### config.mk
export PLATFORM = asap7
export DESIGN_NAME = gen_fip_sign_mac
export DESIGN_NICKNAME = d
export VERILOG_FILES = /design/src/rtl/gen_fip_sign_mac.sv
export SDC_FILE = /design/constraint.sdc
export NUM_CORES = 1
export LEC_CHECK = 0
export BUFFER_PORTS_ARGS = -buffer_cell BUFx4_ASAP7_75t_R
export CAP_MARGIN = 20
export CELL_PAD_IN_SITES_DETAIL_PLACEMENT = 1
export CELL_PAD_IN_SITES_GLOBAL_PLACEMENT = 2
export CORE_MARGIN = 1
export CORE_UTILIZATION = 42
export CORNER = BC
export DETAILED_ROUTE_END_ITERATION = 10
export GPL_ROUTABILITY_DRIVEN = 0
export PLACE_DENSITY = 0.94
export SLEW_MARGIN = 10
export SYNTH_ARGS = -nofsm -noshare
export SYNTH_HDL_FRONTEND = slang
export SYNTH_SLANG_ARGS = --single-unit
### constraint.sdc
# times in ps, capacitances in fF
create_clock -name clk -period 530 [get_ports clk]
set_input_delay 79.5 -clock clk [delete_from_list [all_inputs] [get_ports clk]]
set_output_delay 79.5 -clock clk [all_outputs]
set_load 1 [all_outputs]
### src/rtl/gen_fip_sign_mac.sv
// gen_fip_sign_mac
// Two-stage signed fixed-point multiply-accumulate. Stage 1 registers the
// exact product of each operand pair. Stage 2 adds it into a saturating
// accumulator. The last pair of a vector produces a one-cycle done pulse
// with the saturated dot product, a sticky overflow flag and the element count.
//
// Ports
//   clk          system clock, rising edge
//   rst          asynchronous active-high reset, clears all state
//   sw_rst       synchronous soft reset, same effect as rst, highest priority
//   i_start_pls  operand pair (and i_last) valid this cycle
//   i_num1       signed Q(IN_INT_W.IN_FRACT_W) operand
//   i_num2       signed Q(IN_INT_W.IN_FRACT_W) operand
//   i_last       pair is the final element of its vector
//   o_done_pls   one-cycle pulse, result outputs updated
//   o_res        saturated dot product, Q(ACC_INT_W.2*IN_FRACT_W)
//   o_ovf        a saturation occurred somewhere in the reported vector
//   o_cnt        element count of the reported vector, saturating
//
// Flow control: there is no back-pressure. A pair is taken in every cycle
// i_start_pls is high. o_done_pls is a pure pulse with no acknowledge, and
// the result outputs hold until the next pulse.
module gen_fip_sign_mac #(
    parameter int IN_INT_W   = 1,
    parameter int IN_FRACT_W = 5,
    parameter int ACC_INT_W  = 4,
    parameter int CNT_W      = 8
) (
    input  logic                                       clk,
    input  logic                                       rst,
    input  logic                                       sw_rst,
    input  logic                                       i_start_pls,
    input  logic [IN_INT_W+IN_FRACT_W-1:0]             i_num1,
    input  logic [IN_INT_W+IN_FRACT_W-1:0]             i_num2,
    input  logic                                       i_last,
    output logic                                       o_done_pls,
    output logic [ACC_INT_W+2*IN_FRACT_W-1:0]          o_res,
    output logic                                       o_ovf,
    output logic [CNT_W-1:0]                           o_cnt
);

    localparam int IN_W   = IN_INT_W + IN_FRACT_W;
    localparam int PROD_W = 2 * IN_W;
    localparam int ACC_W  = ACC_INT_W + 2 * IN_FRACT_W;

    typedef enum logic {
        IDLE = 1'b0,
        ACC  = 1'b1
    } state_t;

    state_t                    state, state_nxt;

    // Stage 1 registers
    logic signed [PROD_W-1:0]  p_prod;
    logic                      p_vld;
    logic                      p_last;

    // Stage 2 registers and next values
    logic signed [ACC_W-1:0]   acc, acc_nxt;
    logic [CNT_W-1:0]          cnt, cnt_nxt;
    logic                      ovf_sticky, ovf_sticky_nxt;
    logic                      done_nxt;
    logic [ACC_W-1:0]          res_nxt;
    logic                      ovf_out_nxt;
    logic [CNT_W-1:0]          cnt_out_nxt;

    // Datapath
    logic signed [ACC_W:0]     acc_ext;
    logic signed [ACC_W:0]     prod_ext;
    logic signed [ACC_W:0]     sum;
    logic                      elem_ovf;
    logic [ACC_W-1:0]          sum_sat;
    logic [CNT_W-1:0]          cnt_inc;

    // Stage 1: exact product. ACC_W >= PROD_W, so no precision is lost later.
    always_ff @(posedge clk or posedge rst) begin
        if (rst) begin
            p_prod <= '0;
            p_vld  <= 1'b0;
            p_last <= 1'b0;
        end else if (sw_rst) begin
            p_prod <= '0;
            p_vld  <= 1'b0;
            p_last <= 1'b0;
        end else begin
            p_vld <= i_start_pls;
            if (i_start_pls) begin
                p_prod <= $signed(i_num1) * $signed(i_num2);
                p_last <= i_last;
            end
        end
    end

    // One guard bit above the accumulator is enough: the sum of two ACC_W
    // values always fits in ACC_W+1 bits. Overflow shows as a mismatch
    // between the guard bit and the accumulator sign bit.
    always_comb begin
        acc_ext  = (state == IDLE) ? '0 : {acc[ACC_W-1], acc};
        prod_ext = {{(ACC_W + 1 - PROD_W){p_prod[PROD_W-1]}}, p_prod};
        sum      = acc_ext + prod_ext;
        elem_ovf = sum[ACC_W] ^ sum[ACC_W-1];
        if (!elem_ovf)
            sum_sat = sum[ACC_W-1:0];
        else if (sum[ACC_W])
            sum_sat = {1'b1, {(ACC_W-1){1'b0}}};
        else
            sum_sat = {1'b0, {(ACC_W-1){1'b1}}};
        if (state == IDLE)
            cnt_inc = CNT_W'(1);
        else if (&cnt)
            cnt_inc = cnt;
        else
            cnt_inc = cnt + CNT_W'(1);
    end

    // Stage 2 next-state and output logic
    always_comb begin
        state_nxt      = state;
        acc_nxt        = acc;
        cnt_nxt        = cnt;
        ovf_sticky_nxt = ovf_sticky;
        done_nxt       = 1'b0;
        res_nxt        = o_res;
        ovf_out_nxt    = o_ovf;
        cnt_out_nxt    = o_cnt;
        if (p_vld) begin
            if (!p_last) begin
                acc_nxt        = sum_sat;
                cnt_nxt        = cnt_inc;
                ovf_sticky_nxt = ovf_sticky | elem_ovf;
                state_nxt      = ACC;
            end else begin
                res_nxt        = sum_sat;
                ovf_out_nxt    = ovf_sticky | elem_ovf;
                cnt_out_nxt    = cnt_inc;
                done_nxt       = 1'b1;
                acc_nxt        = '0;
                cnt_nxt        = '0;
                ovf_sticky_nxt = 1'b0;
                state_nxt      = IDLE;
            end
        end
    end

    always_ff @(posedge clk or posedge rst) begin
        if (rst) begin
            state      <= IDLE;
            acc        <= '0;
            cnt        <= '0;
            ovf_sticky <= 1'b0;
            o_done_pls <= 1'b0;
            o_res      <= '0;
            o_ovf      <= 1'b0;
            o_cnt      <= '0;
        end else if (sw_rst) begin
            state      <= IDLE;
            acc        <= '0;
            cnt        <= '0;
            ovf_sticky <= 1'b0;
            o_done_pls <= 1'b0;
            o_res      <= '0;
            o_ovf      <= 1'b0;
            o_cnt      <= '0;
        end else begin
            state      <= state_nxt;
            acc        <= acc_nxt;
            cnt        <= cnt_nxt;
            ovf_sticky <= ovf_sticky_nxt;
            o_done_pls <= done_nxt;
            o_res      <= res_nxt;
            o_ovf      <= ovf_out_nxt;
            o_cnt      <= cnt_out_nxt;
        end
    end

endmodule

==> results of run 1 <==
worst max path at each step:
| stage | depth (start not counted) | end | start | slack [ps] |
|---|---|---|---|---|
| after global routing | 14 | acc[7] | state | 41 |
| after floorplan | 20 | acc[7] | state | 37 |
| after CTS | 14 | acc[7] | state | 62 |
| after global placement | 13 | p_prod[10] | i_num2[5] | 41 |
| after detailed placement | 13 | p_prod[10] | i_num2[5] | 34 |
| final | 14 | acc[7] | state | 59 |
registers in the layout (all words and copies together) (netlist names):
register	count
acc	14
o_res	14
p_prod	12
cnt	8
o_cnt	8
o_done_pls	1
o_ovf	1
ovf_sticky	1
p_last	1
p_vld	1
state	1
critical path, cell delays in order (launching register included):
cell	delay (ps)
DFFASRHQNx1	50
BUFx3	38
NOR2x1	23
FAx1	29
AO221x1	27
OA22x2	19
AO21x2	22
OA21x2	27
OR3x4	35
AO21x1	16
OA21x2	14
FAx1	49
NAND2x1	27
NOR2x1	41
AO221x2	36
where the power goes:
part	switching (mW)	internal, mW	leakage (nW)	total [mW]
registers	0.0331	0.137	6.37	0.170
clock network	0.0652	0.0608	1.16	0.126
logic	0.187	0.183	41.0	0.370
total	0.285	0.381	48.5	0.667
synthesized netlist by cell type (3+ instances only):
cell         instances
AO221x1             12
AO211x2              3
OA21x2              17
NOR2x1              29
XOR2x2              11
NAND2x1             35
AO22x1               3
AND2x2              39
OA211x2             10
AOI21x1              5
FAx1                26
AO21x1              27
BUFx2               25
OR5x1                3
INVx1               93
AOI221x1            14
XNOR2x1              4
AO221x2             10
DFFASRHQNx1         62
OAI21x1             13
AND3x1              10
XNOR2x2             33
BUFx6f               5
OR2x2               20
MAJx2                9
OAI22x1             11
OR4x1                7
OR3x1               18
AND4x1               4
logic make-up after synthesis:
| group | Yosys count |
|---|---|
| and+or+nand+nor | 174 |
| buffers and inverters | 128 |
| xor gates and xnor gates | 48 |
| AOI/OAI and AO/OA | 136 |
| other | 1 |
| DFF | 62 |
| adders and majority gates | 35 |
final cells by class:
class	instances	area share, %
Clock buffer	12	1.488
Clock inverter	3	0.2674
Inverter	94	4.747
Multi-Input combinational cell	393	55.12
Sequential cell	62	26.94
Tap cell	100	3.343
Tie cell	62	3.109
Timing Repair Buffer	43	4.981
metrics by stage:
step,cells,utilization [%]
floorplan,645,-
global placement,754,46.47
detailed placement,754,46.47
CTS,769,47.30
global route,769,47.30
finish,769,47.30
routing by layer:
metal	vias to the layer above	wire [µm]
M7	-	0
M6	0	0
M5	0	29
M4	28	107
M3	211	772
M2	3053	576
M1	1996	-
==> impl_metrics.ini, run 1 <==
[power_and_ir_drop]
p_total_mw = 0.6666
power-per-cell-area_mw_per_mm2 = 7642
peakVddDrop_mv = 2.122
p_leak_nw = 48.50

[timing]
max-slew-margin-rel_pct = 30.90
fmax_mhz = 2125
fin_ws_ps = 59.32
finalHoldViolCount = 0
clock_skew_ps = 3.338
tightest_slew_ps = 221.1
min_period_ps = 470.7
setup_viol_count_final = 0
maxSlewViolCount = 0
fin_tns_setup_ps = 0
min_period_over_period_pct = 88.81
rsz0062_at_grt = no
hold_ws_ps = 39.39

[synth]
syn-instance-count = 584
synthDistinctLibCells = 49
yosysTopAreaCell = DFFASRHQNx1
synth_compound_area_share_pct = 22.84
syn-mean-instance-area_um2 = 0.1348
synth_seq_cells = 62
yosys_warnings = 1
synthFlopType = DFFASRHQNx1
synth_top_area_share_pct = 29.86
synth_area_leaders = DFFASRHQNx1 30%, FAx1 6.7%, XNOR2x2 6.7%
synthXorXnorAreaFrac_pct = 9.854
yosysSeqAreaShare_pct = 29.86
synth-simple-area-share_pct = 20.15
syn_area_um2 = 78.72
synth_comb_area_leader = compound AO/OA/AOI/OAI gates
async_flop_share_pct = 100.0
synthAdderAreaFrac_pct = 8.242

[floorplanning]
io_pins = 41
die_h_um = 15.69
design.die.area_um2 = 246.2
num_rows = 50
coreArea_um2 = 184.4
start_util_pct = 42.68
die_x_um = 15.69

[routing]
final_antenna_net_count = 0
remaining_drc_errors = 0
wl_um = 1486
drt_pass1_iterations = 4
vias_per_cell = 6.876
drt_iter0_drc = 182
vias = 5288
avgRoutedWirePerCell_um = 1.932

[clock_network]
cts_buffer_depth = 2
cts_tree = built
htree_levels = 3
clkTransAtPathRegs_ps = 16
postCtsSetupRepairBufs = 0
post_cts_resized = 0
cts_made_buffers = 9
cts_hold_buf = 0
root_buffer = BUFx4
clk_latency_ps = 47
cts.sinks = 62

[setup_path]
crit_path_end_kind = register
regToRegSetupSlack_ps = 59
crit_arrival_ps = 512
timing.rr.start = state
critPathKind = register to register
cp_max_fo = 36
rr_worst_depth = 14
worstReg2RegEnd = acc[7]
cp-start-kind = register
cp.required_ps = 571

[layout]
layout.nets = 708
seq_area_um2 = 23.50
area_growth_syn_to_layout_pct = 10.82
antennaDiodeCount = 0
multi_input_area_um2 = 48.08
fill_cells = 1215
drive_above_1_share_pct = 33.78
final_cell_mix = 92 x INVx1, 62 x DFFASRHQNx1, 62 x TIEHIx1
fin_area_um2 = 87.23
layout_commonest_cell = INVx1

[global_route]
grt_max_degree = 63
grtUsagem2_pct = 17.26
overflow = 0
grt_pass1_wl_um = 2470
m3_usage_pct = 16.09
grt_usage_pct = 7.698
busiest_layer = M2
grt_pass1_vias = 5201
use_m4_pct = 2.036

[min_path]
hold_path_class = register to register
min_path_cells = 1
holdPathEnd = o_cnt[6]
hold_start = o_cnt[6]

[placed_design]
portBuffers = 40
dp_slack_ps = 34.24
dpl-instance-area_um2 = 85.70
hpwlAfterDp_um = 1174

[flow_run]
max_cap_violations = 0

[outcome]
status = finished clean
No activity file was read; power rests on OpenSTA's default activity.
==> run 2: changes to the inputs <==
--- a/config.mk
+++ b/config.mk
@@ -14,7 +14,7 @@
 export CORNER = BC
 export DETAILED_ROUTE_END_ITERATION = 10
 export GPL_ROUTABILITY_DRIVEN = 0
-export PLACE_DENSITY = 0.94
+export PLACE_DENSITY = 0.88
 export SLEW_MARGIN = 10
 export SYNTH_ARGS = -nofsm -noshare
 export SYNTH_HDL_FRONTEND = slang
==> run 2 against run 1 <==
Sequential share of layout area fell by 0.15 points; non-clock buffer count increased by 2; worst setup slack worse by 10 ps.
==> impl_metrics.ini, run 2 (synthesized netlist as in run 1, its figures left out) <==
[setup_path]
cp_max_fo = 13
critPathKind = register to register
cp_cell_sequence = OR3x1 -> INVx1 -> FAx1 -> INVx1 -> FAx1 -> AO221x1 -> OA22x2 -> AO21x2 -> OA21x2 -> OR3x4 -> AO21x1 -> OA21x2 -> FAx1 -> NAND2x1 -> NOR2x1 -> AO221x2
critical_path.top_delay_family = compound AO/OA/AOI/OAI gates
crit_top_cell = FAx1
cp.required_ps = 571
path_buf_inv = 2
crit_arrival_ps = 522
max_stage_delay_ps = 66
cp-start-kind = register
crit_path_end_kind = register
cp_slowest_cell = DFFASRHQNx1

[timing]
min_period_over_period_pct = 90.76
rsz0062_at_grt = no
tightest_slew_ps = 232.8
clock_skew_ps = 2.920
max-slew-margin-rel_pct = 27.25
min_period_ps = 481.0
maxSlewViolCount = 0
hold_ws_ps = 39.74
fmax_mhz = 2079
setup_viol_count_final = 0
finalHoldViolCount = 0
fin_tns_setup_ps = 0

[min_path]
hold_path_class = register to register

[clock_network]
clk_latency_ps = 47
clkTransAtPathRegs_ps = 16
cts_hold_buf = 0
post_cts_resized = 0
cts_tree = built
cts_buffer_depth = 2
cts_made_buffers = 9
postCtsSetupRepairBufs = 0
cts.sinks = 62
root_buffer = BUFx4
htree_levels = 3

[floorplanning]
die_x_um = 15.69
design.die.area_um2 = 246.2
start_util_pct = 42.68
io_pins = 41
coreArea_um2 = 184.4
die_h_um = 15.69
num_rows = 50

[global_route]
overflow = 0
grt_usage_pct = 7.837
grt_max_degree = 63
grt_pass1_wl_um = 2538
grt_pass1_vias = 5171

[outcome]
status = finished clean

[layout]
final_cell_mix = 92 x INVx1, 62 x DFFASRHQNx1, 62 x TIEHIx1
antennaDiodeCount = 0
final_core_util_pct = 47.56
drive_above_1_share_pct = 33.98
layout.nets = 710
multi_input_area_um2 = 48.08
reg_top3 = acc x14, o_res x14, p_prod x12
seq_area_um2 = 23.50
fin_area_um2 = 87.71
area_growth_syn_to_layout_pct = 11.43
layout_commonest_cell = INVx1
fill_cells = 1202

[routing]
drt_pass1_iterations = 4
vias = 5365
avgRoutedWirePerCell_um = 1.948
wl_um = 1502
final_antenna_net_count = 0
drt_iter0_drc = 161
vias_per_cell = 6.958
remaining_drc_errors = 0

[placed_design]
portBuffers = 40
dpl-instance-area_um2 = 85.88
hpwlAfterDp_um = 1198

[power_and_ir_drop]
peakVddDrop_mv = 1.912
p_leak_nw = 49.00
power-per-cell-area_mw_per_mm2 = 7847

[flow_run]
max_cap_violations = 0
[run 2: cell count changes in the layout (fill, tap and decap cells not counted), sizes merged]
cell	delta
BUF	+3
INV	-1
[run 2: worst paths after layout]
path                       start      end  slack (ps)  cells past startpoint
setup / recovery           state  acc[10]          49                     16
hold / removal             o_ovf    o_ovf          40                      1
setup reg to reg           state  acc[10]          49                     16
hold reg to reg            o_ovf    o_ovf          40                      1
max in group asynchronous    rst  acc[10]         399                      2
min in group asynchronous    rst   cnt[3]          70                      2
[run 2: layout make-up]
| class | instances | share of cell area (%) |
|---|---|---|
| inverters | 94 | 4.721 |
| well taps | 100 | 3.324 |
| multi-input cells | 393 | 54.82 |
| clock buffers | 13 | 1.912 |
| clock inverters | 2 | 0.1828 |
| tie cells | 62 | 3.092 |
| repair buffers | 45 | 5.153 |
| flip-flops and latches | 62 | 26.80 |
[run 2: worst register-to-register path, stage by stage, from the launching register on]
cell         delay, ps
DFFASRHQNx1         66
OR3x1               29
INVx1               12
FAx1                16
INVx1               13
FAx1                23
AO221x1             27
OA22x2              19
AO21x2              22
OA21x2              27
OR3x4               37
AO21x1              17
OA21x2              14
FAx1                50
NAND2x1             27
NOR2x1              39
AO221x2             38
[run 2: where the power goes]
group / internal, mW / total [mW] / switching [mW]
clock network: 0.0803 / 0.146 / 0.0657
logic: 0.184 / 0.371 / 0.187
registers: 0.137 / 0.171 / 0.0342
[run 2: per-layer routing]
metal	track usage (%)	wire length (µm)	vias up
M7	0	0	-
M6	0	0	0
M5	2.033	28	2
M4	1.860	111	32
M3	16.39	782	243
M2	17.69	579	3089
M1	-	-	1999
[run 2: metrics by stage]
stage / worst slack, ps / power, mW / instances
after CTS: 47.43 / 0.6912 / 771
after floorplan: 36.81 / 0.5124 / 645
after global placement: 52.31 / 0.5407 / 756
after detailed placement: 44.59 / 0.5464 / 756
after global routing: 30.95 / 0.7149 / 771
final: 48.96 / 0.6883 / 771
==> run 3: changes to the inputs <==
==> constraint.sdc (replaced) <==
# times in ps, capacitances in fF
create_clock -name clk -period 530 [get_ports clk]
set_input_delay 0 -clock clk [delete_from_list [all_inputs] [get_ports clk]]
set_output_delay 0 -clock clk [all_outputs]
set_load 1 [all_outputs]
==> run 3 against run 2 <==
Largest power group unchanged; first-iteration DRC count down 16%; count of clock-buffer cells in the layout is the same; utilization is 0.43 points higher; total power decreased by 0.63%; register-to-register slack better by 16 ps.
==> impl_metrics.ini, run 3 (synthesized netlist as in run 1, its figures left out) <==
[outcome]
status = finished clean

[layout]
final_cell_mix = 92 x INVx1, 62 x DFFASRHQNx1, 62 x TIEHIx1
antennaDiodeCount = 0
reg_top3 = acc x14, o_res x14, p_prod x12
layout_commonest_cell = INVx1
layout.nets = 722
area_growth_syn_to_layout_pct = 12.43
drive_above_1_share_pct = 35.14

[setup_path]
cp_slowest_cell = FAx1
crit_arrival_ps = 506
crit_top_cell = FAx1
cp.required_ps = 571
crit_path_end_kind = register
critical_path.top_delay_family = compound AO/OA/AOI/OAI gates
max_stage_delay_ps = 49
cp_cell_sequence = BUFx3 -> NOR2x1 -> FAx1 -> INVx1 -> FAx1 -> AO221x1 -> OA22x2 -> AO21x2 -> OA21x2 -> OR3x4 -> AO21x1 -> OA21x2 -> FAx1 -> NAND2x1 -> NOR2x1 -> AO221x2
path_buf_inv = 2
cp-start-kind = register
cp_max_fo = 16
critPathKind = register to register

[power_and_ir_drop]
sw_frac_of_total_pct = 41.80
p_total_mw = 0.6839
power_frac_clock_pct = 21.0
comb_power_share_pct = 54.0
p_int_mw = 0.3980
peakVddDrop_mv = 1.801
p_leak_nw = 49.44
netSwitchingPower_mw = 0.2859
power_frac_seq_pct = 25.0
power-per-cell-area_mw_per_mm2 = 7728

[global_route]
grt_usage_pct = 7.881
grt_pass1_wl_um = 2526
grt_pass1_vias = 5272
overflow = 0
grt_max_degree = 63

[timing]
clock_skew_ps = 4.013
fin_tns_setup_ps = 0
maxSlewViolCount = 0
tightest_slew_ps = 209.8
rsz0062_at_grt = no
setup_viol_count_final = 0
finalHoldViolCount = 0
fmax_mhz = 2151
hold_ws_ps = 4.384
min_period_ps = 465.0
min_period_over_period_pct = 87.73
max-slew-margin-rel_pct = 34.42

[flow_run]
max_cap_violations = 0

[routing]
wl_um = 1522
avgRoutedWirePerCell_um = 1.944
vias = 5401
final_antenna_net_count = 0
drt_pass1_iterations = 4
remaining_drc_errors = 0
vias_per_cell = 6.898
drt_iter0_drc = 135

[clock_network]
cts_hold_buf = 14
root_buffer = BUFx4
post_cts_resized = 0
cts.sinks = 62
clk_latency_ps = 48
clkTransAtPathRegs_ps = 16
htree_levels = 3
cts_tree = built
cts_made_buffers = 9
cts_buffer_depth = 2
postCtsSetupRepairBufs = 0

[floorplanning]
coreArea_um2 = 184.4
io_pins = 41
design.die.area_um2 = 246.2
start_util_pct = 42.68
die_x_um = 15.69
die_h_um = 15.69
num_rows = 50

[placed_design]
portBuffers = 40
hpwlAfterDp_um = 1209

[min_path]
hold_path_class = primary input to register
## run 3: changes by cell type in the layout (fill, tap and decap cells not counted)
cell,previous run,this run
BUFx3,5,2
BUFx2,0,16
BUFx8,3,1
BUFx12,1,2
## run 3: routing by layer
| layer | global-route usage [%] | wire [µm] | up-vias |
|---|---|---|---|
| M6 | 0 | 0 | 0 |
| M7 | 0 | 0 | - |
| M3 | 16.86 | 806 | 238 |
| M1 | - | - | 2025 |
| M4 | 1.940 | 98 | 28 |
| M2 | 17.36 | 588 | 3110 |
| M5 | 1.967 | 29 | 0 |
## run 3: power by group through the flow
stage                     sequential [mW]  combinational, mW  clock [mW]
final                               0.171              0.369       0.144
after global routing                0.173              0.387       0.152
after CTS                           0.171              0.371       0.146
after detailed placement            0.174              0.369           0
after global placement              0.173              0.363           0
after floorplan                     0.160              0.353           0
## run 3: worst paths after layout
kind | startpoint | to | slack (ps) | cells past startpoint
setup reg to reg | state | acc[5] | 65 | 16
hold / removal | i_num2[0] | p_prod[0] | 4 | 4
min in group asynchronous | rst | o_cnt[1] | 11 | 3
hold reg to reg | o_cnt[0] | o_cnt[0] | 40 | 1
max in group asynchronous | rst | o_res[10] | 471 | 3
setup / recovery | state | acc[5] | 65 | 16
## run 3: per-stage QoR
stage	cells	util [%]	area [µm²]	setup slack, ps
final	783	47.98	88.50	65.02
after global routing	783	47.98	88.50	50.47
after CTS	782	47.94	88.43	66.83
after detailed placement	753	46.42	85.61	69.76
after global placement	753	46.42	85.61	77.02
after floorplan	645	-	81.39	36.81
## run 3: layout make-up
| type | count | area, µm² |
|---|---|---|
| Fill cell | 1241 | 95.94 |
| Clock buffer | 13 | 1.633 |
| Clock inverter | 2 | 0.1604 |
| Sequential cell | 62 | 23.50 |
| Multi-Input combinational cell | 393 | 48.08 |
| Inverter | 94 | 4.141 |
| Timing Repair Buffer | 57 | 5.351 |
| Tie cell | 62 | 2.712 |
| Tap cell | 100 | 2.916 |
## run 3: worst reg2reg max path: stages, from the launching register on
cell         delay, ps
DFFASRHQNx1         47
BUFx3               29
NOR2x1              17
FAx1                17
INVx1               12
FAx1                23
AO221x1             28
OA22x2              19
AO21x2              22
OA21x2              27
OR3x4               36
AO21x1              17
OA21x2              14
FAx1                49
NAND2x1             26
NOR2x1              38
AO221x2             37
